`src/rtl/disp_owner_sched_if.sv`:
```
// Bus bundle between the display-ownership scheduler and its sources/multiplexer.
// The master drives the source A/B data, the request and alarm; the slave (scheduler) drives the rest.
interface disp_owner_sched_if;
  logic [6:0] a_d0, a_d1, a_d2, a_d3;
  logic [6:0] b_d0, b_d1, b_d2, b_d3;
  logic       b_req;
  logic       b_ack;
  logic       b_done;
  logic       alarm;
  logic [6:0] d0, d1, d2, d3;
  logic       owner;

  modport master (
    output a_d0, a_d1, a_d2, a_d3, b_d0, b_d1, b_d2, b_d3, b_req, alarm,
    input  b_ack, b_done, d0, d1, d2, d3, owner
  );

  modport slave (
    input  a_d0, a_d1, a_d2, a_d3, b_d0, b_d1, b_d2, b_d3, b_req, alarm,
    output b_ack, b_done, d0, d1, d2, d3, owner
  );
endinterface

```
`src/rtl/disp_owner_sched.sv`:
```
// Display ownership scheduler: source A by default, source B granted for a fixed hold then a guard.
// Optional alarm blink of all digits is enabled by defining DISP_ALARM_BLINK_EN.
module disp_owner_sched #(
  parameter int TICK_DIV = 50000,
  parameter int TICK_W   = 16,
  parameter int HOLD_MS  = 2000,
  parameter int GUARD_MS = 500,
  parameter int BLINK_MS = 250,
  parameter int MS_W     = 12
) (
  input  logic                clk,
  input  logic                reset,
  disp_owner_sched_if.slave   bus
);

  typedef enum logic [1:0] {SHOW_A, GRANT_B, SHOW_B, GUARD} state_t;

  localparam int HOLD_N  = (HOLD_MS  == 0) ? 1 : HOLD_MS;
  localparam int GUARD_N = (GUARD_MS == 0) ? 1 : GUARD_MS;
  localparam logic [TICK_W-1:0] TICK_LAST  = TICK_W'(TICK_DIV - 1);
  localparam logic [MS_W-1:0]   HOLD_LAST  = MS_W'(HOLD_N - 1);
  localparam logic [MS_W-1:0]   GUARD_LAST = MS_W'(GUARD_N - 1);

  state_t            state;
  logic [TICK_W-1:0] presc;
  logic [MS_W-1:0]   ms_cnt;
  logic [3:0][6:0]   a_vec, b_vec, b_lat, disp_q;
  logic              owner_q, b_ack_q, b_done_q;
  logic              tick;
  logic              blank;

  assign a_vec = {bus.a_d3, bus.a_d2, bus.a_d1, bus.a_d0};
  assign b_vec = {bus.b_d3, bus.b_d2, bus.b_d1, bus.b_d0};
  assign tick  = (presc == TICK_LAST);

`ifdef DISP_ALARM_BLINK_EN
  localparam int                BLINK_N    = (BLINK_MS == 0) ? 1 : BLINK_MS;
  localparam logic [MS_W-1:0]   BLINK_LAST = MS_W'(BLINK_N - 1);

  logic [MS_W-1:0] blink_cnt;
  logic            phase;

  // Free-running: follows the shared ms tick regardless of ownership state.
  always_ff @(posedge clk or posedge reset) begin
    if (reset) begin
      blink_cnt <= '0;
      phase     <= 1'b0;
    end else if (tick) begin
      if (blink_cnt == BLINK_LAST) begin
        blink_cnt <= '0;
        phase     <= ~phase;
      end else begin
        blink_cnt <= blink_cnt + MS_W'(1);
      end
    end
  end

  assign blank = bus.alarm & phase;
`else
  logic [MS_W:0] unused_blink_cfg;
  assign unused_blink_cfg = {bus.alarm, MS_W'(BLINK_MS)};
  assign blank = 1'b0;
`endif

  always_ff @(posedge clk or posedge reset) begin
    if (reset) begin
      state    <= SHOW_A;
      presc    <= '0;
      ms_cnt   <= '0;
      // NOTE: the B latch is reset like every other register so a post-reset SHOW_B can never expose stale data.
      b_lat    <= '1;
      disp_q   <= '1;
      owner_q  <= 1'b0;
      b_ack_q  <= 1'b0;
      b_done_q <= 1'b0;
    end else begin
      // NOTE: pulses default low here; a later assignment in the case below wins for that one cycle.
      b_ack_q  <= 1'b0;
      b_done_q <= 1'b0;
      presc    <= tick ? '0 : presc + TICK_W'(1);

      case (state)
        SHOW_A: begin
          disp_q  <= a_vec;
          owner_q <= 1'b0;
          if (bus.b_req) begin
            state   <= GRANT_B;
            b_lat   <= b_vec;
            b_ack_q <= 1'b1;
          end
        end
        GRANT_B: begin
          state   <= SHOW_B;
          disp_q  <= b_lat;
          owner_q <= 1'b1;
          presc   <= '0;
          ms_cnt  <= '0;
        end
        SHOW_B: begin
          disp_q <= b_lat;
          if (tick) begin
            if (ms_cnt == HOLD_LAST) begin
              state    <= GUARD;
              disp_q   <= a_vec;
              owner_q  <= 1'b0;
              b_done_q <= 1'b1;
              presc    <= '0;
              ms_cnt   <= '0;
            end else begin
              ms_cnt <= ms_cnt + MS_W'(1);
            end
          end
        end
        GUARD: begin
          disp_q  <= a_vec;
          owner_q <= 1'b0;
          if (tick) begin
            if (ms_cnt == GUARD_LAST) begin
              state  <= SHOW_A;
              ms_cnt <= '0;
            end else begin
              ms_cnt <= ms_cnt + MS_W'(1);
            end
          end
        end
        default: state <= SHOW_A;
      endcase

      // Blanking overrides only the digits; state, owner and pulses keep their timing.
      if (blank) disp_q <= '1;
    end
  end

  assign bus.d0     = disp_q[0];
  assign bus.d1     = disp_q[1];
  assign bus.d2     = disp_q[2];
  assign bus.d3     = disp_q[3];
  assign bus.owner  = owner_q;
  assign bus.b_ack  = b_ack_q;
  assign bus.b_done = b_done_q;

endmodule

```
`src/flat_wrapper.sv`:
```
// flat-port wrapper written by rule: the top's interface ports become plain ports
module disp_owner_sched_flat 
#(
  parameter int TICK_DIV = 50000,
  parameter int TICK_W   = 16,
  parameter int HOLD_MS  = 2000,
  parameter int GUARD_MS = 500,
  parameter int BLINK_MS = 250,
  parameter int MS_W     = 12
)
  (clk, reset, bus_a_d0, bus_a_d1, bus_a_d2, bus_a_d3, bus_b_d0, bus_b_d1, bus_b_d2, bus_b_d3, bus_b_req, bus_alarm, bus_b_ack, bus_b_done, bus_d0, bus_d1, bus_d2, bus_d3, bus_owner);
  disp_owner_sched_if bus_i ();
  input  logic clk;
  input  logic reset;
  input wire logic [$bits(bus_i.a_d0)-1:0] bus_a_d0;
  input wire logic [$bits(bus_i.a_d1)-1:0] bus_a_d1;
  input wire logic [$bits(bus_i.a_d2)-1:0] bus_a_d2;
  input wire logic [$bits(bus_i.a_d3)-1:0] bus_a_d3;
  input wire logic [$bits(bus_i.b_d0)-1:0] bus_b_d0;
  input wire logic [$bits(bus_i.b_d1)-1:0] bus_b_d1;
  input wire logic [$bits(bus_i.b_d2)-1:0] bus_b_d2;
  input wire logic [$bits(bus_i.b_d3)-1:0] bus_b_d3;
  input wire logic [$bits(bus_i.b_req)-1:0] bus_b_req;
  input wire logic [$bits(bus_i.alarm)-1:0] bus_alarm;
  output wire logic [$bits(bus_i.b_ack)-1:0] bus_b_ack;
  output wire logic [$bits(bus_i.b_done)-1:0] bus_b_done;
  output wire logic [$bits(bus_i.d0)-1:0] bus_d0;
  output wire logic [$bits(bus_i.d1)-1:0] bus_d1;
  output wire logic [$bits(bus_i.d2)-1:0] bus_d2;
  output wire logic [$bits(bus_i.d3)-1:0] bus_d3;
  output wire logic [$bits(bus_i.owner)-1:0] bus_owner;
  assign bus_i.a_d0 = bus_a_d0;
  assign bus_i.a_d1 = bus_a_d1;
  assign bus_i.a_d2 = bus_a_d2;
  assign bus_i.a_d3 = bus_a_d3;
  assign bus_i.b_d0 = bus_b_d0;
  assign bus_i.b_d1 = bus_b_d1;
  assign bus_i.b_d2 = bus_b_d2;
  assign bus_i.b_d3 = bus_b_d3;
  assign bus_i.b_req = bus_b_req;
  assign bus_i.alarm = bus_alarm;
  assign bus_b_ack = bus_i.b_ack;
  assign bus_b_done = bus_i.b_done;
  assign bus_d0 = bus_i.d0;
  assign bus_d1 = bus_i.d1;
  assign bus_d2 = bus_i.d2;
  assign bus_d3 = bus_i.d3;
  assign bus_owner = bus_i.owner;
  disp_owner_sched #(.TICK_DIV(TICK_DIV), .TICK_W(TICK_W), .HOLD_MS(HOLD_MS), .GUARD_MS(GUARD_MS), .BLINK_MS(BLINK_MS), .MS_W(MS_W)) u_core (.clk(clk), .reset(reset), .bus(bus_i));
endmodule
```
`config.mk`:
```
export PLATFORM = asap7
export DESIGN_NAME = disp_owner_sched_flat
export DESIGN_NICKNAME = d
export VERILOG_FILES = /design/src/rtl/disp_owner_sched_if.sv /design/src/rtl/disp_owner_sched.sv /design/src/flat_wrapper.sv
export SDC_FILE = /design/constraint.sdc
export NUM_CORES = 1
export LEC_CHECK = 0
export BUFFER_PORTS_ARGS = -buffer_cell BUFx4_ASAP7_75t_R
export CORE_ASPECT_RATIO = 0.6
export CORE_MARGIN = 0.5
export CORE_UTILIZATION = 34
export CORNER = BC
export CTS_BUF_LIST = BUFx2_ASAP7_75t_R BUFx4_ASAP7_75t_R BUFx8_ASAP7_75t_R
export CTS_CLUSTER_SIZE = 8
export DETAILED_ROUTE_END_ITERATION = 16
export PLACE_DENSITY_LB_ADDON = 0.2
export SLEW_MARGIN = 20
export SYNTH_ARGS = -nofsm -noshare
export SYNTH_HDL_FRONTEND = slang
export SYNTH_SLANG_ARGS = --single-unit
```
`constraint.sdc`:
```
# times in ps, capacitances in fF
create_clock -name clk -period 515 [get_ports clk]
set_input_delay 51.5 -clock clk [delete_from_list [all_inputs] [get_ports clk]]
set_output_delay 51.5 -clock clk [all_outputs]
set_load 0.5 [all_outputs]
```
==> metrics.md, run 1 <==
| Metric | Value |
|---|---|
| Int Pwr | `0.287 mW` |
| FF+latch count, synth | `89` |
| # rows | `39` |
| Core area | `186 µm²` |
| Hold Path Class | `input pin to flop` |
| Slew headroom | `0.459` |
| Status | `finished clean` |
| First-pass GRT wire length | `2.06 mm` |
| CP endpoint kind | `flop` |
| Fin nets | `668` |
| Top-area cell type share of the netlist area | `0.526` |
| Number of remaining DRC errors | `0` |
| Routability cong. | `0.531` |
| Max_cap viols | `0` |
| CP startpoint | `u_core.presc[0]` |
| P_leak | `37.1 nW` |
| Part of the power in the clock network | `0.384` |
| Post-Syn Instances | `442` |
| Ranking of synthesized cells by area | `DFFASRHQNx1 53%, INVx1 5.6%, OA211x2 5.1%, OA21x2 4.8%, OR2x2 4.4%` |
| NetSw | `0.126 mW` |
| Die Ht | `11.6 µm` |
| TritonCTS buffer count | `9` |
| CTS resizes | `0` |
| CP top delay family | `compound AO/OA/AOI/OAI gates` |
| Gr usage total | `0.0745` |
| DP Cell Count | `675` |
| Area leader, netlist | `DFFASRHQNx1` |
| Fin Setup TNS | `0 ps` |
| Worst IR Drop VDD | `1.53 mV` |
| Ports | `91` |
| Final setup skew | `3.40 ps` |
| Switching portion of total power | `0.305` |
| Antenna diodes | `0` |
| Largest net degree at the start of global routing | `58` |
| Crit path arrival time | `379 ps` |
| Startpoint class of the critical path | `flop` |
| Min-delay src | `bus_a_d1[0]` |
| RR Startpoint | `u_core.presc[0]` |
| Proportion of layout cells with a drive suffix above 1 | `0.365` |
| Post-DP Area | `77.6 µm²` |
| Post-CTS Repair Setup Buffers | `0` |
| Top FF cell, synth | `DFFASRHQNx1` |
| IO Port Bufs | `89` |
| H-tree depth | `3` |
| Area grow syn2layout | `24.0%` |
| Detailed Route WL | `1.30 mm` |
| DPL Wire Length | `868 µm` |
| Clk Latency, worst-skew pair | `50 ps` |
| Final std cells w/o fill | `691` |
| Critical path class | `flop to flop` |
| Min Tclk post-route | `343 ps` |
| Combinational Power Share | `0.150` |
| Register area | `33.7 µm²` |
| Vias | `4686` |
| FMAX | `2920 MHz` |
| Async SR Flop Fraction | `1.00` |
| Sequential fraction of the synthesis area | `0.526` |
| Final Instance Area | `79.5 µm²` |
| Final ANT Viol Nets | `0` |
| CP max stage cell | `OAI21x1` |
| Syn Std Cell Area | `64.1 µm²` |
| Vias in the first global route | `4238` |
| Initial Util | `0.345` |
| Final core occ | `0.428` |
| Die area | `218 µm²` |
| Worst path cell trace | `OR4x1 > OR4x1 > OR4x1 > BUFx3 > OAI21x1 > AO21x2` |
| Most used cell, CP | `OR4x1` |
| # fillers | `970` |
| RSZ-0062 raised after global routing | `no` |
| CTS Root Cell | `BUFx4` |
| CP Max Fanout | `46` |
| Pwr Density | `5200 mW/mm²` |
| # hold bufs at CTS | `0` |
| WL per Instance | `1.87 µm` |
| Vias per inst | `6.78` |
| Final worst path period share | `0.665` |
| Max incr delay on CP | `85 ps` |
| CTS tree | `done` |
| Buf/Inv on CP | `1` |
| Syn_area_per_cell | `0.145 µm²` |
| Grt ovf | `0` |
| Pwr Total | `0.413 mW` |
| CTS sink cnt | `89` |
| Yosys warning count | `1` |
| First-iteration detailed-routing DRC count | `85` |
| Post-Place Setup Slack | `176 ps` |
| WHS | `15.8 ps` |
| Final setup fails | `0` |
| Max Buffers Root-to-Sink | `2` |
| Worst slew pin tran | `173 ps` |
| Slew Viols, Final | `0` |
| Chip width | `18.7 µm` |
| Final setup margin | `172 ps` |
| Number of library cell types mapped by synthesis | `30` |
| Clock transition at path regs | `24 ps` |
| Fin. Hold Viols | `0` |
| Worst path required time | `551 ps` |
| Router iterations before antenna repair | `4` |
| Sequential share of power | `0.466` |
| Multi-input logic area | `24.6 µm²` |
synthesized netlist by cell type (3+ instances only):
master / number
AOI21x1: 4
XOR2x2: 3
OA211x2: 28
OR4x1: 9
AO221x1: 6
BUFx3: 5
BUFx2: 19
DFFASRHQNx1: 89
AO21x1: 22
XNOR2x2: 3
AND3x1: 27
OR5x1: 7
OR3x1: 16
OAI21x1: 4
OA21x2: 30
INVx1: 82
NAND2x1: 16
AND2x2: 8
AO21x2: 10
OR2x2: 32
NOR2x1: 9
cells in the final DEF, fill, tap and decap left out, types with 2 or more instances in the layout:
master	Yosys	routed
BUFx4	0	98
DFFASRHQNx1	89	89
TIEHIx1	1	89
INVx1	82	81
OR2x2	32	32
OA21x2	30	30
OA211x2	28	28
AND3x1	27	27
AO21x1	22	22
OR3x1	16	16
NAND2x1	16	16
AO21x2	10	10
NOR2x1	9	9
OR4x1	9	9
AND2x2	8	8
OR5x1	7	7
AO221x1	6	6
AOI21x1	4	4
OAI21x1	4	4
XOR2x2	3	3
XNOR2x2	3	3
INVx5	0	3
BUFx3	5	3
AND5x1	2	2
NAND3x1	2	2
AOI22x1	2	2
power groups by stage:
stage               Sequential [mW]  Combinational (mW)  Clock [mW]
finish                        0.193              0.0620       0.159
global route                  0.193              0.0653       0.169
CTS                           0.193              0.0623       0.162
detailed placement            0.198              0.0621           0
global placement              0.198              0.0621           0
floorplan                     0.199              0.0334           0
state kept, by name, indices dropped and copies added (netlist names):
name and flops:
u_core.bus.d1 7, u_core.ms_cnt 12, u_core.bus.d0 7, u_core.bus.d3 7, u_core.bus.d2 7, u_core.bus.b_ack 1
u_core.presc 16, u_core.bus.owner 1, u_core.b_lat 28, u_core.bus.b_done 1, u_core.state 2
logic make-up after synthesis:
family | Yosys count | share of synthesized area
other cells | 1 | 0.000682
xor+xnor | 6 | 0.0150
compound gates | 108 | 0.182
simple gates | 130 | 0.187
buf+inv | 108 | 0.0889
flops | 89 | 0.526
area by class of cell:
type,count,share of cell area
Tap cell,78,0.0286
Clock buffer,10,0.0138
Inverter,82,0.0453
Multi-Input combinational cell,244,0.310
Sequential cell,89,0.424
Clock inverter,6,0.00990
Tie cell,89,0.0490
Timing Repair Buffer,93,0.119
per-layer routing:
metal / up-vias / share of wire / wire length [µm] / global-route usage
M7: - / 0 / 0 / 0
M6: 0 / 0 / 0 / 0
M5: 0 / 0.023 / 30 / 0.0175
M4: 59 / 0.10 / 134 / 0.0295
M3: 312 / 0.45 / 577 / 0.132
M2: 2606 / 0.43 / 553 / 0.190
M1: 1709 / - / - / -
final timing paths:
check	cells past startpoint	slack, ps	end
hold / removal	2	16	u_core.bus.d1[0]
setup reg to reg	6	172	u_core.bus.d1[6]
min in group asynchronous	2	35	u_core.bus.b_ack
max in group asynchronous	3	356	u_core.b_lat[19]
setup / recovery	6	172	u_core.bus.d1[6]
hold reg to reg	1	41	u_core.bus.owner
(Power assumes the default switching activity.)
==> run 2, diff against run 1 <==
Clock period 515 ps to 304 ps, I/O delays scaled along.
==> run 2 against run 1 <==
Combinational power up 84%. Non-clock buffer count increased by 36. Wire length rose by 2.4%. Sequential power increased by 69%. Critical path type unchanged. Critical endpoint is now u_core.bus.d0[5]. Largest cell class unchanged. Highest routed layer unchanged.
==> metrics.md, run 2 (synthesized netlist as in run 1, its figures left out) <==
| Metric | Value |
|---|---|
| Gr usage total | `0.0766` |
| CP endpoint kind | `flop` |
| First-pass GRT wire length | `2.13 mm` |
| CTS tree | `done` |
| Min Tclk post-route | `276 ps` |
| CP top delay family | `simple AND/OR/NAND/NOR gates` |
| Final Instance Area | `82.5 µm²` |
| Clk Latency, worst-skew pair | `50 ps` |
| Largest net degree at the start of global routing | `60` |
| Worst path cell trace | `OR4x1 > OR4x1 > OR4x1 > BUFx6f > OA211x2 > AO21x1` |
| WL per Instance | `1.82 µm` |
| Status | `finished clean` |
| Register-to-Register Path Depth | `6` |
| Antenna diodes | `0` |
| Proportion of layout cells with a drive suffix above 1 | `0.401` |
| RSZ-0062 raised after global routing | `no` |
| Max Buffers Root-to-Sink | `2` |
| Final setup margin | `27.8 ps` |
| DPL Wire Length | `908 µm` |
| Final setup skew | `3.92 ps` |
| Post-CTS Repair Setup Buffers | `0` |
| RR Startpoint | `u_core.presc[1]` |
| # rows | `39` |
| Min-delay src | `bus_a_d1[0]` |
| Fin nets | `704` |
| Pwr Total | `0.707 mW` |
| Final ANT Viol Nets | `0` |
| # fillers | `959` |
| Router iterations before antenna repair | `3` |
| Fin Setup TNS | `0 ps` |
| Grt ovf | `0` |
| Core area | `186 µm²` |
| Vias in the first global route | `4378` |
| Worst path required time | `350 ps` |
| Worst slew pin tran | `143 ps` |
| Worst R2R Setup Slack | `28 ps` |
| TritonCTS buffer count | `9` |
| Clock transition at path regs | `24 ps` |
| Hold path endpoint | `u_core.bus.d1[0]` |
| P_leak | `39.3 nW` |
| R2r endpoint | `u_core.bus.d0[5]` |
| Routability cong. | `0.528` |
| Startpoint class of the critical path | `flop` |
| Largest Register | `u_core.b_lat` |
| Ports | `91` |
| Number of remaining DRC errors | `0` |
| Hold depth | `3` |
| Slew Viols, Final | `0` |
| Most used cell, CP | `OR4x1` |
| CTS sink cnt | `89` |
| Worst IR Drop VDD | `2.82 mV` |
| Most common cell after layout, fill and taps aside | `BUFx4` |
| Buf/Inv on CP | `1` |
| CTS Root Cell | `BUFx4` |
| Critical path class | `flop to flop` |
| Final worst path period share | `0.908` |
| Post-Place Setup Slack | `37.6 ps` |
| Chip width | `18.7 µm` |
| Max FFs per register | `28` |
| Final core occ | `0.444` |
| Max_cap viols | `0` |
| Fin. Hold Viols | `0` |
| Die Ht | `11.6 µm` |
| Die area | `218 µm²` |
| Vias per inst | `6.61` |
| Hold Path Class | `input pin to flop` |
| Pwr Density | `8580 mW/mm²` |
| Detailed Route WL | `1.33 mm` |
| Initial Util | `0.345` |
| First-iteration detailed-routing DRC count | `115` |
| CP Max Fanout | `38` |
| Most frequent cells in the layout | `98 x BUFx4, 89 x DFFASRHQNx1, 89 x TIEHIx1` |
| H-tree depth | `3` |
| CP max stage cell | `DFFASRHQNx1` |
| CTS resizes | `0` |
| Largest registers | `u_core.b_lat: 28 flops, u_core.presc: 16 flops, u_core.ms_cnt: 12 flops` |
| Final setup fails | `0` |
| IO Port Bufs | `89` |
| Crit path arrival time | `322 ps` |
| Vias | `4805` |
| Post-DP Area | `78.2 µm²` |
| FMAX | `3620 MHz` |
| Max incr delay on CP | `57 ps` |
| Area grow syn2layout | `28.6%` |
| Slew headroom | `0.554` |
==> run 2: per-layer routing <==
layer	GRT usage	routed length [µm]	vias to the layer above
M2	0.202	581	2645
M6	0	0	0
M3	0.134	567	326
M1	-	-	1781
M4	0.0252	146	53
M5	0.0187	31	0
M7	0	0	-
==> run 2: how the worst max path moves through the flow <==
stage,cells after the start,from,to,slack (ps)
after floorplan,8,u_core.presc[0],u_core.bus.d1[1],65
after global placement,6,u_core.presc[1],u_core.bus.d1[5],40
after detailed placement,6,u_core.presc[1],u_core.bus.d1[2],38
after CTS,6,u_core.presc[1],u_core.bus.d0[5],35
after global routing,6,u_core.presc[1],u_core.bus.d0[5],25
final,6,u_core.presc[1],u_core.bus.d0[5],28
==> run 2: layout make-up <==
| class | count | area (µm²) | area share |
|---|---|---|---|
| clock inverter | 7 | 1.15 | 0.0140 |
| tie | 89 | 3.89 | 0.0472 |
| tap | 78 | 2.27 | 0.0276 |
| timing repair buffer | 129 | 12.3 | 0.149 |
| sequential | 89 | 33.7 | 0.409 |
| clock buffer | 9 | 0.919 | 0.0111 |
| multi-input combinational | 244 | 24.6 | 0.299 |
| inverter | 82 | 3.60 | 0.0437 |
==> run 2: worst min-delay path, stage by stage <==
cell and delay (ps):
BUFx2 11, BUFx4 17, AO21x1 14
==> run 2: what timing repair did <==
| action | 4_1_cts | 5_1_grt |
|---|---|---|
| endpoints found under the hold margin | 34 | 0 |
| setup endpoints to repair | 0 | 0 |
| hold buffers | 30 | 0 |
==> run 2: power breakdown <==
part           leakage, nW  total (mW)  switching (mW)  internal, mW
registers             9.84       0.326         0.00534         0.321
clock network         1.26       0.267           0.176        0.0908
logic                 28.2       0.114          0.0429        0.0712
==> run 2: per-stage QoR <==
| stage | cells | hold slack (ps) |
|---|---|---|
| 5_1_grt | 727 | 4.62 |
| 6_report | 727 | 7.05 |
| 2_1_floorplan | 530 | 33.3 |
| 3_5_place_dp | 681 | 39.7 |
| 4_1_cts | 727 | 5.80 |
| 3_3_place_gp | 681 | 39.6 |
==> run 3, diff against run 2 <==
Settings changed: CORE_ASPECT_RATIO 0.6 to 1.2, RECOVER_POWER set to 100.
==> run 3 against run 2 <==
Worst setup slack got worse by 6.7 ps. Final cell count increased by 4.0%. Flip-flop and latch count unchanged. Register-to-register slack got worse by 7 ps. Die area decreased by 0.36%. Critical path depth unchanged. Sequential share of layout area about the same. Combinational power about the same. Total power decreased by 0.45%. Via count decreased by 2.5%. Fmax decreased by 2.4%. Cell area about the same.
==> metrics.md, run 3 (synthesized netlist as in run 1, its figures left out) <==
| Metric | Value |
|---|---|
| Core area | `185 µm²` |
| DPL Wire Length | `896 µm` |
| M3 wire length | `696 µm` |
| CP Max Fanout | `25` |
| TritonCTS buffer count | `9` |
| Slew Viols, Final | `0` |
| Slew headroom | `0.293` |
| Final std cells w/o fill | `756` |
| Routability cong. | `0.531` |
| Startpoint class of the critical path | `flop` |
| DP Cell Count | `712` |
| Post-DP Area | `79.1 µm²` |
| Largest Register | `u_core.b_lat` |
| Max FFs per register | `28` |
| Pwr Density | `8530 mW/mm²` |
| Largest net degree at the start of global routing | `32` |
| Final core occ | `0.446` |
| Detailed Route WL | `1.31 mm` |
| Vias | `4685` |
| Final ANT Viol Nets | `0` |
| # fillers | `970` |
| Post-CTS Repair Setup Buffers | `0` |
| Status | `finished clean` |
| Die Ht | `16.0 µm` |
| Final Instance Area | `82.5 µm²` |
| WHS | `8.61 ps` |
| RSZ-0062 raised after global routing | `no` |
| Pwr Total | `0.704 mW` |
| # rows | `55` |
| Initial Util | `0.346` |
| Largest registers | `u_core.b_lat: 28 flops, u_core.presc: 16 flops, u_core.ms_cnt: 12 flops` |
| Final setup fails | `0` |
| Vias in the first global route | `4715` |
| Worst IR Drop VDD | `2.41 mV` |
| Antenna diodes | `0` |
| Hold Path Class | `input pin to flop` |
| Chip width | `13.5 µm` |
| CTS tree | `done` |
| CTS Root Cell | `BUFx4` |
| First-iteration detailed-routing DRC count | `63` |
| WL per Instance | `1.73 µm` |
| Gr usage total | `0.0760` |
| Min Tclk post-route | `283 ps` |
| Die area | `217 µm²` |
| Clk Latency, worst-skew pair | `49 ps` |
| Fin Setup TNS | `0 ps` |
| Post-Place Setup Slack | `37.6 ps` |
| Worst R2R Setup Slack | `21 ps` |
| CP endpoint kind | `flop` |
| Clock transition at path regs | `21 ps` |
| Final setup margin | `21.1 ps` |
| Proportion of layout cells with a drive suffix above 1 | `0.396` |
| Max Buffers Root-to-Sink | `2` |
| Worst path required time | `342 ps` |
| Ports | `91` |
| Crit path arrival time | `321 ps` |
| First-pass GRT wire length | `2.14 mm` |
| CTS resizes | `0` |
| H-tree depth | `3` |
| Final worst path period share | `0.931` |
| Most frequent cells in the layout | `98 x BUFx4, 89 x DFFASRHQNx1, 89 x TIEHIx1` |
| Worst slew pin tran | `226 ps` |
| Vias per inst | `6.20` |
| M2 Wirelength | `475 µm` |
| Most common cell after layout, fill and taps aside | `BUFx4` |
| P_leak | `38.5 nW` |
| Max_cap viols | `0` |
| Area grow syn2layout | `28.7%` |
| CTS sink cnt | `89` |
| M4 WL post-DR | `95 µm` |
| Router iterations before antenna repair | `3` |
| IO Port Bufs | `89` |
| FMAX | `3540 MHz` |
| Grt ovf | `0` |
| Fin nets | `701` |
| Final setup skew | `3.36 ps` |
| Critical path class | `flop to flop` |
| Number of remaining DRC errors | `0` |
| Fin. Hold Viols | `0` |
[run 3: final cells by class]
class                      count  area, µm²  share of cell area
tie                           89       3.89              0.0472
clock buffer                  12       1.34              0.0163
multi-input combinational    244       24.6               0.298
tap                          110       3.21              0.0389
timing repair buffer         126       11.8               0.143
inverter                      82       3.59              0.0435
sequential                    89       33.7               0.409
clock inverter                 4      0.321             0.00389
[run 3: layer usage]
metal  vias to the layer above  share of wire  global-route usage
M7                           -              0                   0
M6                           0              0                   0
M5                           0          0.031              0.0231
M4                          59          0.073              0.0185
M3                         239           0.53               0.169
M2                        2612           0.36               0.157
M1                        1775              -                   -
[run 3: critical path, stage by stage (launching register included)]
cell and delay, ps:
DFFASRHQNx1 60, OR4x1 38, OR4x1 33, OR4x1 33
BUFx2 41, AOI22x1 35, AO32x1 26
[run 3: repair_timing]
action	CTS	global route
setup endpoints to repair	0	0
hold endpoints to repair	28	0
hold buffers	28	0
[run 3: worst paths after layout]
kind / depth (start not counted) / to / start
max: 6 / u_core.ms_cnt[6] / u_core.presc[0]
max in group asynchronous: 3 / u_core.b_lat[0] / reset
min in group asynchronous: 2 / u_core.presc[12] / reset
max reg2reg: 6 / u_core.ms_cnt[6] / u_core.presc[0]
min reg2reg: 1 / u_core.bus.owner / u_core.bus.owner
min: 3 / u_core.bus.d2[4] / bus_a_d2[4]
[run 3: power breakdown]
group / leakage (nW) / total (mW) / internal (mW) / switching (mW)
Clock: 1.26 / 0.264 / 0.112 / 0.152
Sequential: 9.84 / 0.327 / 0.321 / 0.00528
Combinational: 27.4 / 0.113 / 0.0706 / 0.0428
Total: 38.5 / 0.704 / 0.504 / 0.200
